[src/rtl/dmem_pkg.sv]
// Shared encodings for the data-memory access unit: access sizes, FSM states,
// default memory size and a size-to-byte-count helper.
package dmem_pkg;

    localparam int unsigned MEM_BYTES_DEF = 32;

    localparam logic [1:0] SZ_BYTE = 2'b00;
    localparam logic [1:0] SZ_HALF = 2'b01;
    localparam logic [1:0] SZ_WORD = 2'b10;
    localparam logic [1:0] SZ_RSVD = 2'b11;

    typedef enum logic [2:0] {
        ST_IDLE   = 3'd0,
        ST_RD_REQ = 3'd1,
        ST_RD_CAP = 3'd2,
        ST_WR     = 3'd3,
        ST_ERR    = 3'd4
    } state_e;

    // Reserved size reports zero bytes; such requests are rejected anyway.
    function automatic logic [2:0] size_nbytes(input logic [1:0] sz);
        case (sz)
            SZ_BYTE: size_nbytes = 3'd1;
            SZ_HALF: size_nbytes = 3'd2;
            SZ_WORD: size_nbytes = 3'd4;
            default: size_nbytes = 3'd0;
        endcase
    endfunction

endpackage

[src/rtl/dmem_access_unit_load_extend.sv]
// Combinational load formatter: picks the low byte/half of the returned memory
// word and sign- or zero-extends it; words pass straight through.
module load_extend
    import dmem_pkg::*;
(
    input  logic [31:0] word_i,
    input  logic [1:0]  size_i,
    input  logic        unsigned_i,
    output logic [31:0] result_o
);

    logic sign_byte;
    logic sign_half;

    assign sign_byte = ~unsigned_i & word_i[7];
    assign sign_half = ~unsigned_i & word_i[15];

    always_comb begin
        result_o = word_i;
        case (size_i)
            SZ_BYTE: result_o = {{24{sign_byte}}, word_i[7:0]};
            SZ_HALF: result_o = {{16{sign_half}}, word_i[15:0]};
            default: result_o = word_i;
        endcase
    end

endmodule

[src/rtl/dmem_access_unit.sv]
// MEM-stage initiator for the byte-wide data memory: serialises stores into
// byte writes and performs one-cycle-latency word reads for loads.
//
//   state     | meaning
//   ----------+-----------------------------------------------------------
//   ST_IDLE   | waiting for start_i; request is checked and latched here
//   ST_RD_REQ | mem_read_o asserted at the latched address
//   ST_RD_CAP | memory word valid; extended result captured into rdata
//   ST_WR     | one byte write per cycle, counter selects byte lane
//   ST_ERR    | rejected request; done_o/err_o pulse, no memory access
module dmem_access_unit
    import dmem_pkg::*;
#(
    parameter int unsigned MEM_BYTES = MEM_BYTES_DEF,
    parameter int unsigned ADDR_W    = 32
) (
    input  logic              clk_i,
    input  logic              rst_n_i,
    input  logic              start_i,
    input  logic              is_store_i,
    input  logic [1:0]        size_i,
    input  logic              unsigned_i,
    input  logic [ADDR_W-1:0] addr_i,
    input  logic [31:0]       wdata_i,
    output logic              busy_o,
    output logic              done_o,
    output logic              err_o,
    output logic [31:0]       rdata_o,
    output logic [ADDR_W-1:0] mem_addr_o,
    output logic [31:0]       mem_data_o,
    output logic              mem_read_o,
    output logic              mem_write_o,
    input  logic [31:0]       mem_data_i
);

    localparam logic [ADDR_W:0] MEM_END = (ADDR_W+1)'(MEM_BYTES);

    state_e            state_q, state_d;
    logic              is_store_q, is_store_d;
    logic [1:0]        size_q, size_d;
    logic              unsigned_q, unsigned_d;
    logic [ADDR_W-1:0] addr_q, addr_d;
    logic [31:0]       wdata_q, wdata_d;
    logic [1:0]        cnt_q, cnt_d;
    logic              done_q, done_d;
    logic              err_q, err_d;
    logic [31:0]       rdata_q, rdata_d;

    logic [2:0]        req_nbytes;
    logic [ADDR_W:0]   req_end;
    logic              req_bad;
    logic [2:0]        last_idx;
    logic              wr_last;
    logic [31:0]       ext_data;
    logic [7:0]        wr_byte;

    // One extra bit on the end address so a wrap near the top of the
    // address space still counts as out of range.
    assign req_nbytes = size_nbytes(size_i);
    assign req_end    = {1'b0, addr_i} + {{(ADDR_W-2){1'b0}}, req_nbytes};
    assign req_bad    = (size_i == SZ_RSVD)
                      | ((size_i == SZ_HALF) & addr_i[0])
                      | ((size_i == SZ_WORD) & (|addr_i[1:0]))
                      | (req_end > MEM_END);

    assign last_idx = size_nbytes(size_q) - 3'd1;
    assign wr_last  = ({1'b0, cnt_q} == last_idx);

    load_extend u_load_extend (
        .word_i     (mem_data_i),
        .size_i     (size_q),
        .unsigned_i (unsigned_q),
        .result_o   (ext_data)
    );

    always_ff @(posedge clk_i or negedge rst_n_i) begin
        if (!rst_n_i) begin
            state_q    <= ST_IDLE;
            is_store_q <= 1'b0;
            size_q     <= SZ_BYTE;
            unsigned_q <= 1'b0;
            addr_q     <= '0;
            wdata_q    <= '0;
            cnt_q      <= '0;
            done_q     <= 1'b0;
            err_q      <= 1'b0;
            rdata_q    <= '0;
        end else begin
            state_q    <= state_d;
            is_store_q <= is_store_d;
            size_q     <= size_d;
            unsigned_q <= unsigned_d;
            addr_q     <= addr_d;
            wdata_q    <= wdata_d;
            cnt_q      <= cnt_d;
            done_q     <= done_d;
            err_q      <= err_d;
            rdata_q    <= rdata_d;
        end
    end

    always_comb begin
        state_d    = state_q;
        is_store_d = is_store_q;
        size_d     = size_q;
        unsigned_d = unsigned_q;
        addr_d     = addr_q;
        wdata_d    = wdata_q;
        cnt_d      = cnt_q;
        done_d     = 1'b0;
        err_d      = 1'b0;
        rdata_d    = rdata_q;

        case (state_q)
            ST_IDLE: begin
                if (start_i) begin
                    is_store_d = is_store_i;
                    size_d     = size_i;
                    unsigned_d = unsigned_i;
                    addr_d     = addr_i;
                    wdata_d    = wdata_i;
                    cnt_d      = '0;
                    if (req_bad) begin
                        state_d = ST_ERR;
                        done_d  = 1'b1;
                        err_d   = 1'b1;
                    end else if (is_store_i) begin
                        state_d = ST_WR;
                    end else begin
                        state_d = ST_RD_REQ;
                    end
                end
            end
            ST_RD_REQ: state_d = ST_RD_CAP;
            ST_RD_CAP: begin
                rdata_d = ext_data;
                done_d  = 1'b1;
                state_d = ST_IDLE;
            end
            ST_WR: begin
                if (wr_last) begin
                    done_d  = 1'b1;
                    cnt_d   = '0;
                    state_d = ST_IDLE;
                end else begin
                    cnt_d = cnt_q + 2'd1;
                end
            end
            ST_ERR:  state_d = ST_IDLE;
            default: state_d = ST_IDLE;
        endcase
    end

    always_comb begin
        case (cnt_q)
            2'd0:    wr_byte = wdata_q[7:0];
            2'd1:    wr_byte = wdata_q[15:8];
            2'd2:    wr_byte = wdata_q[23:16];
            default: wr_byte = wdata_q[31:24];
        endcase
    end

    // Memory strobes decode straight from the state register so an async
    // reset removes them immediately.
    always_comb begin
        mem_read_o  = 1'b0;
        mem_write_o = 1'b0;
        mem_addr_o  = '0;
        mem_data_o  = '0;
        case (state_q)
            ST_RD_REQ: begin
                mem_read_o = 1'b1;
                mem_addr_o = addr_q;
            end
            ST_WR: begin
                mem_write_o = 1'b1;
                mem_addr_o  = addr_q + {{(ADDR_W-2){1'b0}}, cnt_q};
                mem_data_o  = {24'b0, wr_byte};
            end
            default: ;
        endcase
    end

    assign busy_o  = (state_q != ST_IDLE);
    assign done_o  = done_q;
    assign err_o   = err_q;
    assign rdata_o = rdata_q;

endmodule

[config.mk]
export PLATFORM = asap7
export DESIGN_NAME = dmem_access_unit
export DESIGN_NICKNAME = d
export VERILOG_FILES = /design/src/rtl/dmem_pkg.sv /design/src/rtl/dmem_access_unit_load_extend.sv /design/src/rtl/dmem_access_unit.sv
export SDC_FILE = /design/constraint.sdc
export NUM_CORES = 1
export LEC_CHECK = 0
export ABC_CLOCK_PERIOD_IN_PS = 590
export BUFFER_PORTS_ARGS = -buffer_cell BUFx2_ASAP7_75t_R
export CAP_MARGIN = 20
export CORE_MARGIN = 3
export CORE_UTILIZATION = 46
export CORNER = TC
export DETAILED_ROUTE_END_ITERATION = 10
export PLACE_DENSITY_LB_ADDON = 0.3
export SLEW_MARGIN = 20
export SYNTH_ARGS = -nofsm -noshare
export SYNTH_HDL_FRONTEND = slang
export SYNTH_SLANG_ARGS = --single-unit
export TNS_END_PERCENT = 5
[constraint.sdc]
# times in ps, capacitances in fF
create_clock -name clk_i -period 590 [get_ports clk_i]
set_clock_uncertainty 15 [all_clocks]
set_input_delay 59 -clock clk_i [delete_from_list [all_inputs] [get_ports clk_i]]
set_output_delay 59 -clock clk_i [all_outputs]
set_load 1 [all_outputs]
After elaboration in Yosys (flattened, before gate mapping)
Cells that the tools add are included.
- muxes and demuxes: 21
- bitwise logic cells: 8
- reduce and logical (&&, ||, !) cells: 10
- add/sub/neg operators: 4
- equality and inequality tests: 13
- magnitude comparators: 1
- operators by type and width (kind ; number):
    case mux 32 bit (2 select lines) ; 2
    adder 32 x 3 -> 33 bit ; 1
    greater-than comparator 33 x 6 -> 1 bit, second input constant ; 1
    adder 32 x 2 -> 32 bit ; 1
    case mux 3 bit (3 select lines) ; 3
    case mux 8 bit (3 select lines) ; 1
    2-to-1 mux 3 bit ; 3
    equality test 2 bit, second input constant ; 4
    2-to-1 mux 8 bit ; 1
    equality test 2 x 1 -> 1 bit, second input constant ; 3
    equality test 3 x 2 -> 1 bit, second input constant ; 2
    zero test 2 bit ; 3
    2-to-1 mux 1 bit ; 6
    2-to-1 mux 2 bit ; 3
    AND reduction 2 bit ; 3
    AND 1 bit ; 4
    inequality test 2 bit, second input constant ; 2
    case mux 2 bit (2 select lines) ; 1
    equality test 2 x 3 -> 1 bit ; 1
    equality test 3 x 1 -> 1 bit, second input constant ; 1
    zero test 3 bit ; 1
    OR 1 bit ; 3
    case mux 1 bit (3 select lines) ; 1
    nonzero test 3 bit ; 1
    5 further kinds ; 5
- output and inout bits: 101
- input bits: 103
- word-level logic and storage cells: 66
- bits in registers: 106

Longest topological paths before layout
Gate-level depths: netlist (run 1).
- depth after elaboration: 8
- depth in mapped cells: 13
- depth with buffers taken out: 11

Modules after synthesis
A second synthesis (run 1) with hierarchy kept.
- cell total of the unflattened synthesis: 765
- area, all modules: 99.348 sq um
- by module, submodules not included (module ; instances ; area each (sq um) ; sequential area each (sq um) ; cells an instance):
    dmem_access_unit ; 1 ; 94.712 ; 40.182 ; 721
    load_extend ; 1 ; 4.636 ; 0.000 ; 44

Least setup slack after synthesis (run 1)
No wires, ideal clock.
- path kind: register to output
- from: register cnt_q[0]
- to: output port mem_addr_o[31]
- stages on the path, launching flop included: 14
- arrival time: 516.9 ps
- slack: -0.9 ps
- required time: 516.0 ps
- buffers on the path: 2
- cell sequence: DFFASRHQNx1 > BUFx2 > BUFx2 > OR2x2 > FAx1 > INVx2 > OR5x1 > OR5x1 > OR4x1 > OR3x1 > OR5x1 > NOR2x1 > XNOR2x2 > AND2x4
- cells in the longest elaborated chain, start to end: 2
- ends and longest elaborated chain (item ; RTL line ; source):
    start: declaration ; dmem_access_unit.sv:44 ; logic [1:0] cnt_q, cnt_d;
    start signal: assignment ; dmem_access_unit.sv:95 ; cnt_q <= cnt_d;
    adder 32 x 2 -> 32 bit ; dmem_access_unit.sv:177 ; mem_addr_o = addr_q + {{(ADDR_W-2){1'b0}}, cnt_q};
    case mux 32 bit (2 select lines) ; dmem_access_unit.sv:170 ; case (state_q)
    end: declaration ; dmem_access_unit.sv:29 ; output logic [ADDR_W-1:0] mem_addr_o,
No other way between the ends.

Worst setup path after layout (run 1)
- from: register addr_q[0]
- to: output port mem_addr_o[31]
- cells in the longest elaborated chain, start to end: 2
- ends and longest elaborated chain (item ; RTL line ; source):
    start: declaration ; dmem_access_unit.sv:42 ; logic [ADDR_W-1:0] addr_q, addr_d;
    start signal: assignment ; dmem_access_unit.sv:93 ; addr_q <= addr_d;
    adder 32 x 2 -> 32 bit ; dmem_access_unit.sv:177 ;
    case mux 32 bit (2 select lines) ; dmem_access_unit.sv:170 ;
No other way between the ends.

==> metrics.md, run 1 <==
| Metric | Value |
|---|---|
| Hold Vio Cnt, Final | 0 |
| Slowest-stage cell, CP | DFFASRHQNx1 |
| Routed wl M4 | 355 µm |
| Total track usage | under 10% |
| Slew headroom | 39.8% |
| Hold WC Path Type | primary input to register |
| Final worst slack | -7.81 ps |
| Post-DP HPWL | 2.08 mm |
| # diodes | 0 |
| First-pass GRT wire length | 3.92 mm |
| Fillers | 1,199 |
| Worst-Margin Slew | 193 ps |
| Post-layout util | 58.1% |
| DP Area | 116 µm² |
| CTS sink cnt | 106 |
| PnR Total Power | 0.429 mW |
| Max IR drop VDD | between 0.001 and 0.0015 V |
| Die Wd | 20.6 µm |
| Most frequent cells in the layout | BUFx2, DFFASRHQNx1, TIEHIx1 |
| Worst-skew pair later-pin latency | 66 ps |
| Iteration-0 DRC Markers | 219 |
| Warnings from Yosys | 1 |
| Starting Density | 47.0% |
| RSZ-0062 raised after global routing | yes |
| Post-route cell area | 121 µm² |
| Min Clock Period, post-route | about 600 ps |
| Pwr dens | 3540 mW/mm² |
| Synth cell types | 40 |
| Fmax | 1.67 GHz |
| CTS Buffer Depth | 2 |
| Input/output buffers | 179 |
| Post-synthesis register bit count | 106 |
| Ys flop type | DFFASRHQNx1 |
| Vias in the first global route | roughly 7,100 |
| Status | finished, violations left |
| Reg clk slew, reported paths | 31 ps |
| Cell taking the most area after synthesis | DFFASRHQNx1 |
| Die height | 20.6 µm |
| Most Frequent Cell on Critical Path | OR5x1 |
| P&R area growth vs syn | 23.6% |
| Share of the synthesized area in the top cell type | 40.9% |
| Gp weighted congestion | 0.553 |
| Final setup viols | 2 |
| Setup WS pre-CTS | about 44 ps |
| CP Max Fanout | 5 |
| Synthesized area per cell | ~0.13 µm² |
| Routed vias | 7,872 |
| CP arrival | 524 ps |
| Num CTS Buffers | 9 |
| Slew Viols, Final | 0 |
| Share of cells above drive strength 1 | 35.8% |
| CP Cell Sequence | OR2x2 > FAx1 > INVx2 > OR5x1 > OR5x1 > OR4x1 > OR3x1 > OR5x1 > NOR2x1 > XNOR2x2 > AND2x4 > BUFx6f |
| DRT Pass-1 Iters | 6 |
| Largest net degree at the start of global routing | 80 |
| Root Buffer | BUFx4 |
| Tcrit/Tclk final | 101% |
| Slowest stage delay, CP | 64 ps |
| CTS tree | built |
| DIE AREA | 425 µm² |
| Row count | 53 |
| I/O pins | between 200 and 250 |
| WL M3 | 1.10 mm |
| Placed Cells | 1,109 |
| Drt drc | 0 |
| Final ANT Viol Nets | 0 |
| Mapped Area | 98.2 µm² |
| Crit end category | output port |
| Worst hold slack | 3.92 ps |
| WL/cell | ~2.2 µm |
| GR Overflow Total | 0 |
| Asr flop ratio synth | 100% |
| Leak Pwr | 89.2 nW |
| CP startpoint kind | register |
| M2 WL | around 900 µm |
| Top cells by area, synth | DFFASRHQNx1, AO21x1, NOR2x1, AND3x1, BUFx2 |
| Setup TNS | -12.4 ps |
| Max-cap viol count | 0 |
| Core area | 209 µm² |
| DR vias/cell | slightly below 7 |
| Cells after Synth | 753 |
| Nets | approximately 1,200 |
| Final non-filler cell total | 1,170 |
| Critical setup path kind | register to output port |
| Worst Path Required | between 500 and 600 ps |
| WL final | 2.63 mm |
| Violations in the final reports | setup timing |
| Commonest non-fill, non-tap cell in the layout | BUFx2 |
| Htree depth | 3 |
| Sequential-to-total area share from yosys stat | roughly 40% |
==> state kept, by name, indices dropped and copies added, names as in the netlist <==
| name | flops |
|---|---|
| addr_q | 32 |
| rdata_o | 32 |
| wdata_q | 32 |
| state_q | 3 |
| cnt_q | 2 |
| size_q | 2 |
| done_o | 1 |
| err_o | 1 |
| unsigned_q | 1 |
==> cells by family after synthesis <==
kind of cell	share of synthesized area (%)
other	0.0891
DFF	40.9
AOI/OAI and AO/OA	20.4
adders and majority gates	0.208
xor gates and xnor gates	3.92
and+or+nand+nor	25.1
buffers and inverters	9.33
==> worst paths after layout <==
| kind | startpoint | endpoint | slack [ps] | depth (start not counted) |
|---|---|---|---|---|
| max | addr_q[0]$_DFFE_PN0P_ | mem_addr_o[31] | -8 | 12 |
| min | wdata_i[10] | wdata_q[10]$_DFFE_PN0P_ | 4 | 3 |
| max reg2reg | state_q[1]$_DFFE_PN0P_ | addr_q[16]$_DFFE_PN0P_ | 133 | 6 |
| min reg2reg | rdata_o[14]$_DFFE_PN0P_ | rdata_o[14]$_DFFE_PN0P_ | 40 | 1 |
| max in group asynchronous | rst_n_i | addr_q[14]$_DFFE_PN0P_ | 419 | 4 |
| min in group asynchronous | rst_n_i | wdata_q[0]$_DFFE_PN0P_ | 14 | 3 |
==> worst max-delay path, delay by kind of cell (launching register included) <==
| family | cells | cell delay (ps) |
|---|---|---|
| fa+ha+maj | 1 | 27 |
| simple gates | 8 | 299 |
| xor+xnor | 1 | 37 |
| flops | 1 | 64 |
| buf+inv | 2 | 29 |
==> area by class of cell <==
| cell class | count | area (µm²) | area share (%) |
|---|---|---|---|
| repair buffers | 233 | 17.4 | 14.4 |
| clock inverters | 2 | 0.204 | 0.168 |
| clock buffers | 13 | 1.68 | 1.38 |
| flip-flops and latches | 106 | 40.2 | 33.1 |
| multi-input cells | 482 | 48.7 | 40.2 |
| well taps | 106 | 3.09 | 2.55 |
| tie cells | 130 | 5.69 | 4.69 |
| inverters | 98 | 4.30 | 3.55 |
==> power by group <==
| group | switching, mW | internal (mW) |
|---|---|---|
| Clock | 0.0694 | 0.0552 |
| Sequential | 0.0203 | 0.177 |
| Combinational | 0.0551 | 0.0522 |
==> layer usage <==
layer	vias up	track usage, %	part of all wire [%]
M1	2982	-	-
M2	4196	15.4	35
M3	536	12.5	42
M4	156	3.40	14
M5	2	4.49	9.5
M6	0	0	0
M7	-	0	0
==> cell usage after synthesis (2+ instances only) <==
cell and number:
AOI21x1 3, AOI22x1 8, NOR3x1 2, AND4x1 15
OR2x2 10, NOR2x1 60, AOI211x1 2, AND2x2 34
XOR2x2 13, INVx1 97, XNOR2x2 11, OR3x1 22
OA21x2 32, OAI21x1 30, OA211x2 21, DFFASRHQNx1 106
OR5x1 6, AND5x1 6, AND5x2 3, NAND2x1 38
OR4x1 7, OA22x2 2, BUFx2 62, AO21x1 94
AND3x1 54
==> repair_timing <==
item	CTS	global route
hold buffers	34	7
setup buffers	2	3
gates cloned	0	0
gates resized for setup	4	1
setup endpoints to repair	3	4
pin swaps	10	9
endpoints found under the hold margin	70	8
Power figures use the tool's default switching activity.
==> run 2: changes to the inputs <==
--- a/config.mk
+++ b/config.mk
@@ -9,7 +9,7 @@
 export BUFFER_PORTS_ARGS = -buffer_cell BUFx2_ASAP7_75t_R
 export CAP_MARGIN = 20
 export CORE_MARGIN = 3
-export CORE_UTILIZATION = 46
+export CORE_UTILIZATION = 40
 export CORNER = TC
 export DETAILED_ROUTE_END_ITERATION = 10
 export PLACE_DENSITY_LB_ADDON = 0.3
==> run 2 against run 1 <==
  * Largest cell class unchanged
  * Setup slack got worse by 4.9 ps
  * Cell area is 1.8% higher
  * Critical endpoint unchanged
  * Via count rose by 1.1%
  * Sequential power about the same
  * The run still ends with setup timing unresolved
  * Sequential share of layout area down 0.57 points
  * Core utilization shrank 6.7 points
==> metrics.md, run 2 (same netlist as run 1, synthesis figures left out) <==
| Metric | Value |
|---|---|
| Status | finished, violations left |
| Violations in the final reports | setup timing |
| Routed wl M4 | 347 µm |
| RSZ-0062 raised after global routing | yes |
| Most frequent cells in the layout | BUFx2, DFFASRHQNx1, TIEHIx1 |
| Hold WC Path Type | primary input to register |
| CP arrival | roughly 530 ps |
| Fillers | 1,295 |
| Gp weighted congestion | 0.537 |
| Nets | 1,186 |
| Worst-Margin Slew | 182 ps |
| I/O pins | 204 |
| Reg clk slew, reported paths | 31 ps |
| Routed vias | around 8,000 |
| Root Buffer | BUFx4 |
| DR vias/cell | 6.63 |
| Post-DP HPWL | 2.15 mm |
| Total track usage | 6.71% |
| Iteration-0 DRC Markers | 209 |
| Die Wd | 21.7 µm |
| PnR Total Power | about 0.43 mW |
| M2 WL | 968 µm |
| # diodes | 0 |
| Leak Pwr | 91.2 nW |
| Worst hold slack | around 3.6 ps |
| Share of cells above drive strength 1 | a little under two fifths |
| Starting Density | between 40% and 50% |
| Fmax | about 1.7 GHz |
| Largest net degree at the start of global routing | 77 |
| Crit end category | output port |
| Die height | 21.7 µm |
| Max IR drop VDD | 0.00130 V |
| Setup TNS | -20.5 ps |
| Tcrit/Tclk final | 102% |
| P&R area growth vs syn | 25.7% |
| CTS tree | built |
| WL final | 2.73 mm |
| GR Overflow Total | 0 |
| Num CTS Buffers | 9 |
| Row count | 57 |
| Commonest non-fill, non-tap cell in the layout | BUFx2 |
| WL M3 | between 1 and 1.5 mm |
| Hold Vio Cnt, Final | 0 |
| Pwr dens | approximately 3400 mW/mm² |
| Max-cap viol count | 0 |
| Htree depth | 3 |
| Input/output buffers | about 180 |
| WL/cell | 2.27 µm |
| Final non-filler cell total | 1,201 |
| CTS sink cnt | 106 |
| Placed Cells | 1,119 |
| Final ANT Viol Nets | 0 |
| CP Max Fanout | 5 |
| Slew Viols, Final | 0 |
| CTS Buffer Depth | 2 |
| Worst-skew pair later-pin latency | about 68 ps |
| Core area | 240 µm² |
| Critical setup path kind | register to output port |
| CP startpoint kind | register |
| Final worst slack | -12.7 ps |
| DIE AREA | around 470 µm² |
| Worst Path Required | ~520 ps |
| Slew headroom | 43.2% |
| Min Clock Period, post-route | roughly 600 ps |
| Vias in the first global route | 7,052 |
| First-pass GRT wire length | 4.02 mm |
| DRT Pass-1 Iters | 4 |
| Final setup viols | 2 |
| Drt drc | 0 |
## run 2: cell count changes in the layout (fill, tap and decap cells not counted), sizes merged
cell,before,now
INV,100,103
BUF,246,266
## run 2: report_power, final
part	total, mW	switching [mW]	internal (mW)
combinational	0.111	0.0560	0.0547
clock	0.118	0.0730	0.0447
sequential	0.197	0.0203	0.177
total	0.425	0.149	0.276
## run 2: cell type report
class	count	area [µm²]	share of cell area, %
well taps	114	3.32	2.69
multi-input cells	482	48.7	39.5
clock inverters	5	0.437	0.354
clock buffers	11	1.30	1.05
repair buffers	255	19.5	15.8
flip-flops and latches	106	40.2	32.6
inverters	98	4.30	3.48
tie cells	130	5.69	4.61
## run 2: worst paths after layout
path	start	endpoint	slack [ps]	cells past startpoint
worst max register to register	state_q[1]$_DFFE_PN0P_	addr_q[28]$_DFFE_PN0P_	179	7
worst min-delay path	wdata_i[13]	wdata_q[13]$_DFFE_PN0P_	4	3
worst max-delay path	cnt_q[0]$_DFFE_PN0P_	mem_addr_o[31]	-13	12
max in group asynchronous	rst_n_i	err_o$_DFF_PN0_	415	6
worst min register to register	rdata_o[10]$_DFFE_PN0P_	rdata_o[10]$_DFFE_PN0P_	41	1
min in group asynchronous	rst_n_i	rdata_o[9]$_DFFE_PN0P_	15	4
## run 2: per-stage QoR
stage / util, % / instance area (µm²) / setup WS [ps]
4_1_cts: 50.4 / 121 / -20.1
5_1_grt: 51.4 / 123 / -27.9
3_3_place_gp: 48.4 / 116 / 47.1
2_1_floorplan: - / 104 / 6.85
6_report: 51.4 / 123 / -12.7
3_5_place_dp: 48.4 / 116 / 45.9
## run 2: worst max-delay path: stages (launching register included)
cell and delay, ps:
DFFASRHQNx1 65, OR2x2 29, FAx1 25, INVx2 14, OR5x1 60, OR5x1 54, OR4x1 46, OR3x1 33
OR5x1 47, NOR2x1 15, XNOR2x2 37, AND2x4 18, BUFx6f 17
## run 2: repair_timing
item / in CTS / in global routing
hold buffers: 40 / 21
resized for setup: 4 / 1
endpoints found under the setup margin: 3 / 4
cloned: 0 / 0
setup buffers: 1 / 2
endpoints found under the hold margin: 40 / 30
pin swaps: 10 / 8
## run 2: per-layer routing
layer / vias to the layer above / share of wire, % / GRT usage [%]
M7: - / 0 / 0
M5: 0 / 7.4 / 3.43
M4: 153 / 13 / 3.55
M1: 3027 / - / -
M6: 0 / 0 / 0
M2: 4284 / 36 / 13.9
M3: 498 / 44 / 12.2
==> run 3: changes to the inputs <==
--- a/config.mk
+++ b/config.mk
@@ -7,12 +7,13 @@
 export LEC_CHECK = 0
 export ABC_CLOCK_PERIOD_IN_PS = 590
 export BUFFER_PORTS_ARGS = -buffer_cell BUFx2_ASAP7_75t_R
-export CAP_MARGIN = 20
+export CAP_MARGIN = 0
 export CORE_MARGIN = 3
 export CORE_UTILIZATION = 40
 export CORNER = TC
 export DETAILED_ROUTE_END_ITERATION = 10
 export PLACE_DENSITY_LB_ADDON = 0.3
+export SKIP_LAST_GASP = 1
 export SLEW_MARGIN = 20
 export SYNTH_ARGS = -nofsm -noshare
 export SYNTH_HDL_FRONTEND = slang
==> run 3 against run 2 <==
  * Critical path type unchanged
  * The flow still finishes with violations (setup timing)
  * Total power about the same
  * Largest power group unchanged
  * Maximum frequency rose by 0.13%
  * Hold slack worse by 0.13 ps
  * Critical endpoint unchanged
  * Routed wire length increased by 0.15%
  * Sequential share of layout area barely moved
  * Critical path depth unchanged
  * Via count down 0.60%
  * Cell count is the same
  * Count of clock-buffer cells in the layout is the same
  * Combinational power about the same
==> metrics.md, run 3 (same netlist as run 1, synthesis figures left out) <==
| Metric | Value |
|---|---|
| Largest net degree at the start of global routing | 77 |
| Fmax | roughly 1.7 GHz |
| First-pass GRT wire length | a little over 4 mm |
| Post-layout util | 51.4% |
| Most frequent cells in the layout | BUFx2, DFFASRHQNx1, TIEHIx1 |
| Final non-filler cell total | 1,201 |
| Die Wd | 21.7 µm |
| Crit end category | output port |
| Max IR drop VDD | between 0.001 and 0.0015 V |
| CP startpoint kind | register |
| Slew headroom | around 44% |
| Hold WC Path Type | primary input to register |
| Input/output buffers | ~180 |
| Leak Pwr | 91.0 nW |
| Core area | 240 µm² |
| Violations in the final reports | setup timing |
| Worst-skew pair later-pin latency | 67 ps |
| CP arrival | 528 ps |
| DIE AREA | 469 µm² |
| Share of cells above drive strength 1 | a little under two fifths |
| Placed Cells | 1,119 |
| Routed vias | between 7,000 and 8,000 |
| R2R depth | 7 |
| Root Buffer | BUFx4 |
| Final setup viols | 3 |
| Htree depth | 3 |
| Row count | 57 |
| Critical setup path kind | register to output port |
| Tcrit/Tclk final | 102% |
| Vias in the first global route | 7,056 |
| Drt drc | 0 |
| WL/cell | 2.27 µm |
| Num CTS Buffers | 9 |
| Die height | 21.7 µm |
| CTS Buffer Depth | 2 |
| Setup TNS | -23.6 ps |
| CP Max Fanout | 5 |
| Flop2flop setup slack | around 180 ps |
| Hold Startpoint | addr_i[8] |
| Commonest non-fill, non-tap cell in the layout | BUFx2 |
| Final worst slack | -11.9 ps |
| Min Clock Period, post-route | 602 ps |
| Fillers | 1,294 |
| Hold endpoint | addr_q[8]$_DFFE_PN0P_ |
| R2r startpoint | state_q[1]$_DFFE_PN0P_ |
| Iteration-0 DRC Markers | 188 |
| RSZ-0062 raised after global routing | yes |
| Gp weighted congestion | 0.537 |
| P&R area growth vs syn | 25.7% |
| CTS tree | built |
| Status | finished, violations left |
| Nets | 1,186 |
| # diodes | 0 |
| DR vias/cell | 6.59 |
| GR Overflow Total | 0 |
| Worst-Margin Slew | approximately 180 ps |
| Final ANT Viol Nets | 0 |
| Worst Path Required | ~520 ps |
| WL final | roughly 2.7 mm |
| Max-cap viol count | 0 |
| Hold Vio Cnt, Final | 0 |
| Reg-to-Reg End | addr_q[28]$_DFFE_PN0P_ |
| I/O pins | 204 |
| DRT Pass-1 Iters | 4 |
| Total track usage | between 6 and 7% |
| Slew Viols, Final | 0 |
| Pwr dens | 3450 mW/mm² |
| Cell depth of the worst min-delay path | 2 |
| Starting Density | 40.9% |
| Reg clk slew, reported paths | ~31 ps |
| CTS sink cnt | 106 |
| Post-DP HPWL | 2.15 mm |
==> run 3: final cells by class <==
class,count,area (µm²),area share [%]
multi-input cells,482,48.7,39.5
flip-flops and latches,106,40.2,32.6
repair buffers,255,19.4,15.7
tie cells,130,5.69,4.61
inverters,98,4.30,3.49
well taps,114,3.32,2.69
clock buffers,11,1.30,1.05
clock inverters,5,0.437,0.355
==> run 3: power breakdown <==
| part | internal [mW] | switching, mW |
|---|---|---|
| clock | 0.0447 | 0.0731 |
| sequential | 0.177 | 0.0203 |
| combinational | 0.0547 | 0.0560 |
| total | 0.276 | 0.149 |
==> run 3: routing by layer <==
layer	routed length, µm	global-route usage (%)	vias up	share of wire [%]
M1	-	-	3027	-
M2	968	13.9	4254	35
M3	1210	12.2	477	44
M4	347	3.55	152	13
M5	204	3.43	4	7.5
M6	0	0	0	0
M7	0	0	-	0
==> run 3: repair_timing <==
action	in CTS	in global routing
setup endpoints to repair	3	4
gates resized for setup	2	0
pin swaps	7	7
setup buffers	1	2
hold endpoints to repair	40	30
hold buffers	40	21
==> run 3: worst max-delay path by stage <==
| stage | startpoint | end | slack (ps) | cells after the start |
|---|---|---|---|---|
| after floorplan | cnt_q[0]$_DFFE_PN0P_ | mem_addr_o[31] | 7 | 13 |
| after global placement | addr_q[0]$_DFFE_PN0P_ | mem_addr_o[31] | 47 | 12 |
| after detailed placement | cnt_q[0]$_DFFE_PN0P_ | mem_addr_o[31] | 46 | 12 |
| after CTS | cnt_q[0]$_DFFE_PN0P_ | mem_addr_o[31] | -20 | 12 |
| after global routing | cnt_q[0]$_DFFE_PN0P_ | mem_addr_o[31] | -29 | 12 |
| final | addr_q[0]$_DFFE_PN0P_ | mem_addr_o[31] | -12 | 12 |
==> run 3: stage by stage <==
step,hold WS (ps),power [mW],setup slack (ps),instance area (µm²)
global placement,41.4,0.302,47.1,116
CTS,0.286,0.423,-20.3,121
finish,3.45,0.425,-11.9,123
floorplan,22.8,0.277,6.85,104
detailed placement,42.2,0.303,45.9,116
global route,-0.161,0.442,-29.1,123
==> run 3: worst max-delay path, cell delays in order (launching register included) <==
cell         delay (ps)
DFFASRHQNx1          64
OR2x2                29
FAx1                 25
INVx2                14
OR5x1                60
OR5x1                53
OR4x1                46
OR3x1                33
OR5x1                47
NOR2x1               15
XNOR2x2              37
AND2x4               18
BUFx6f               17
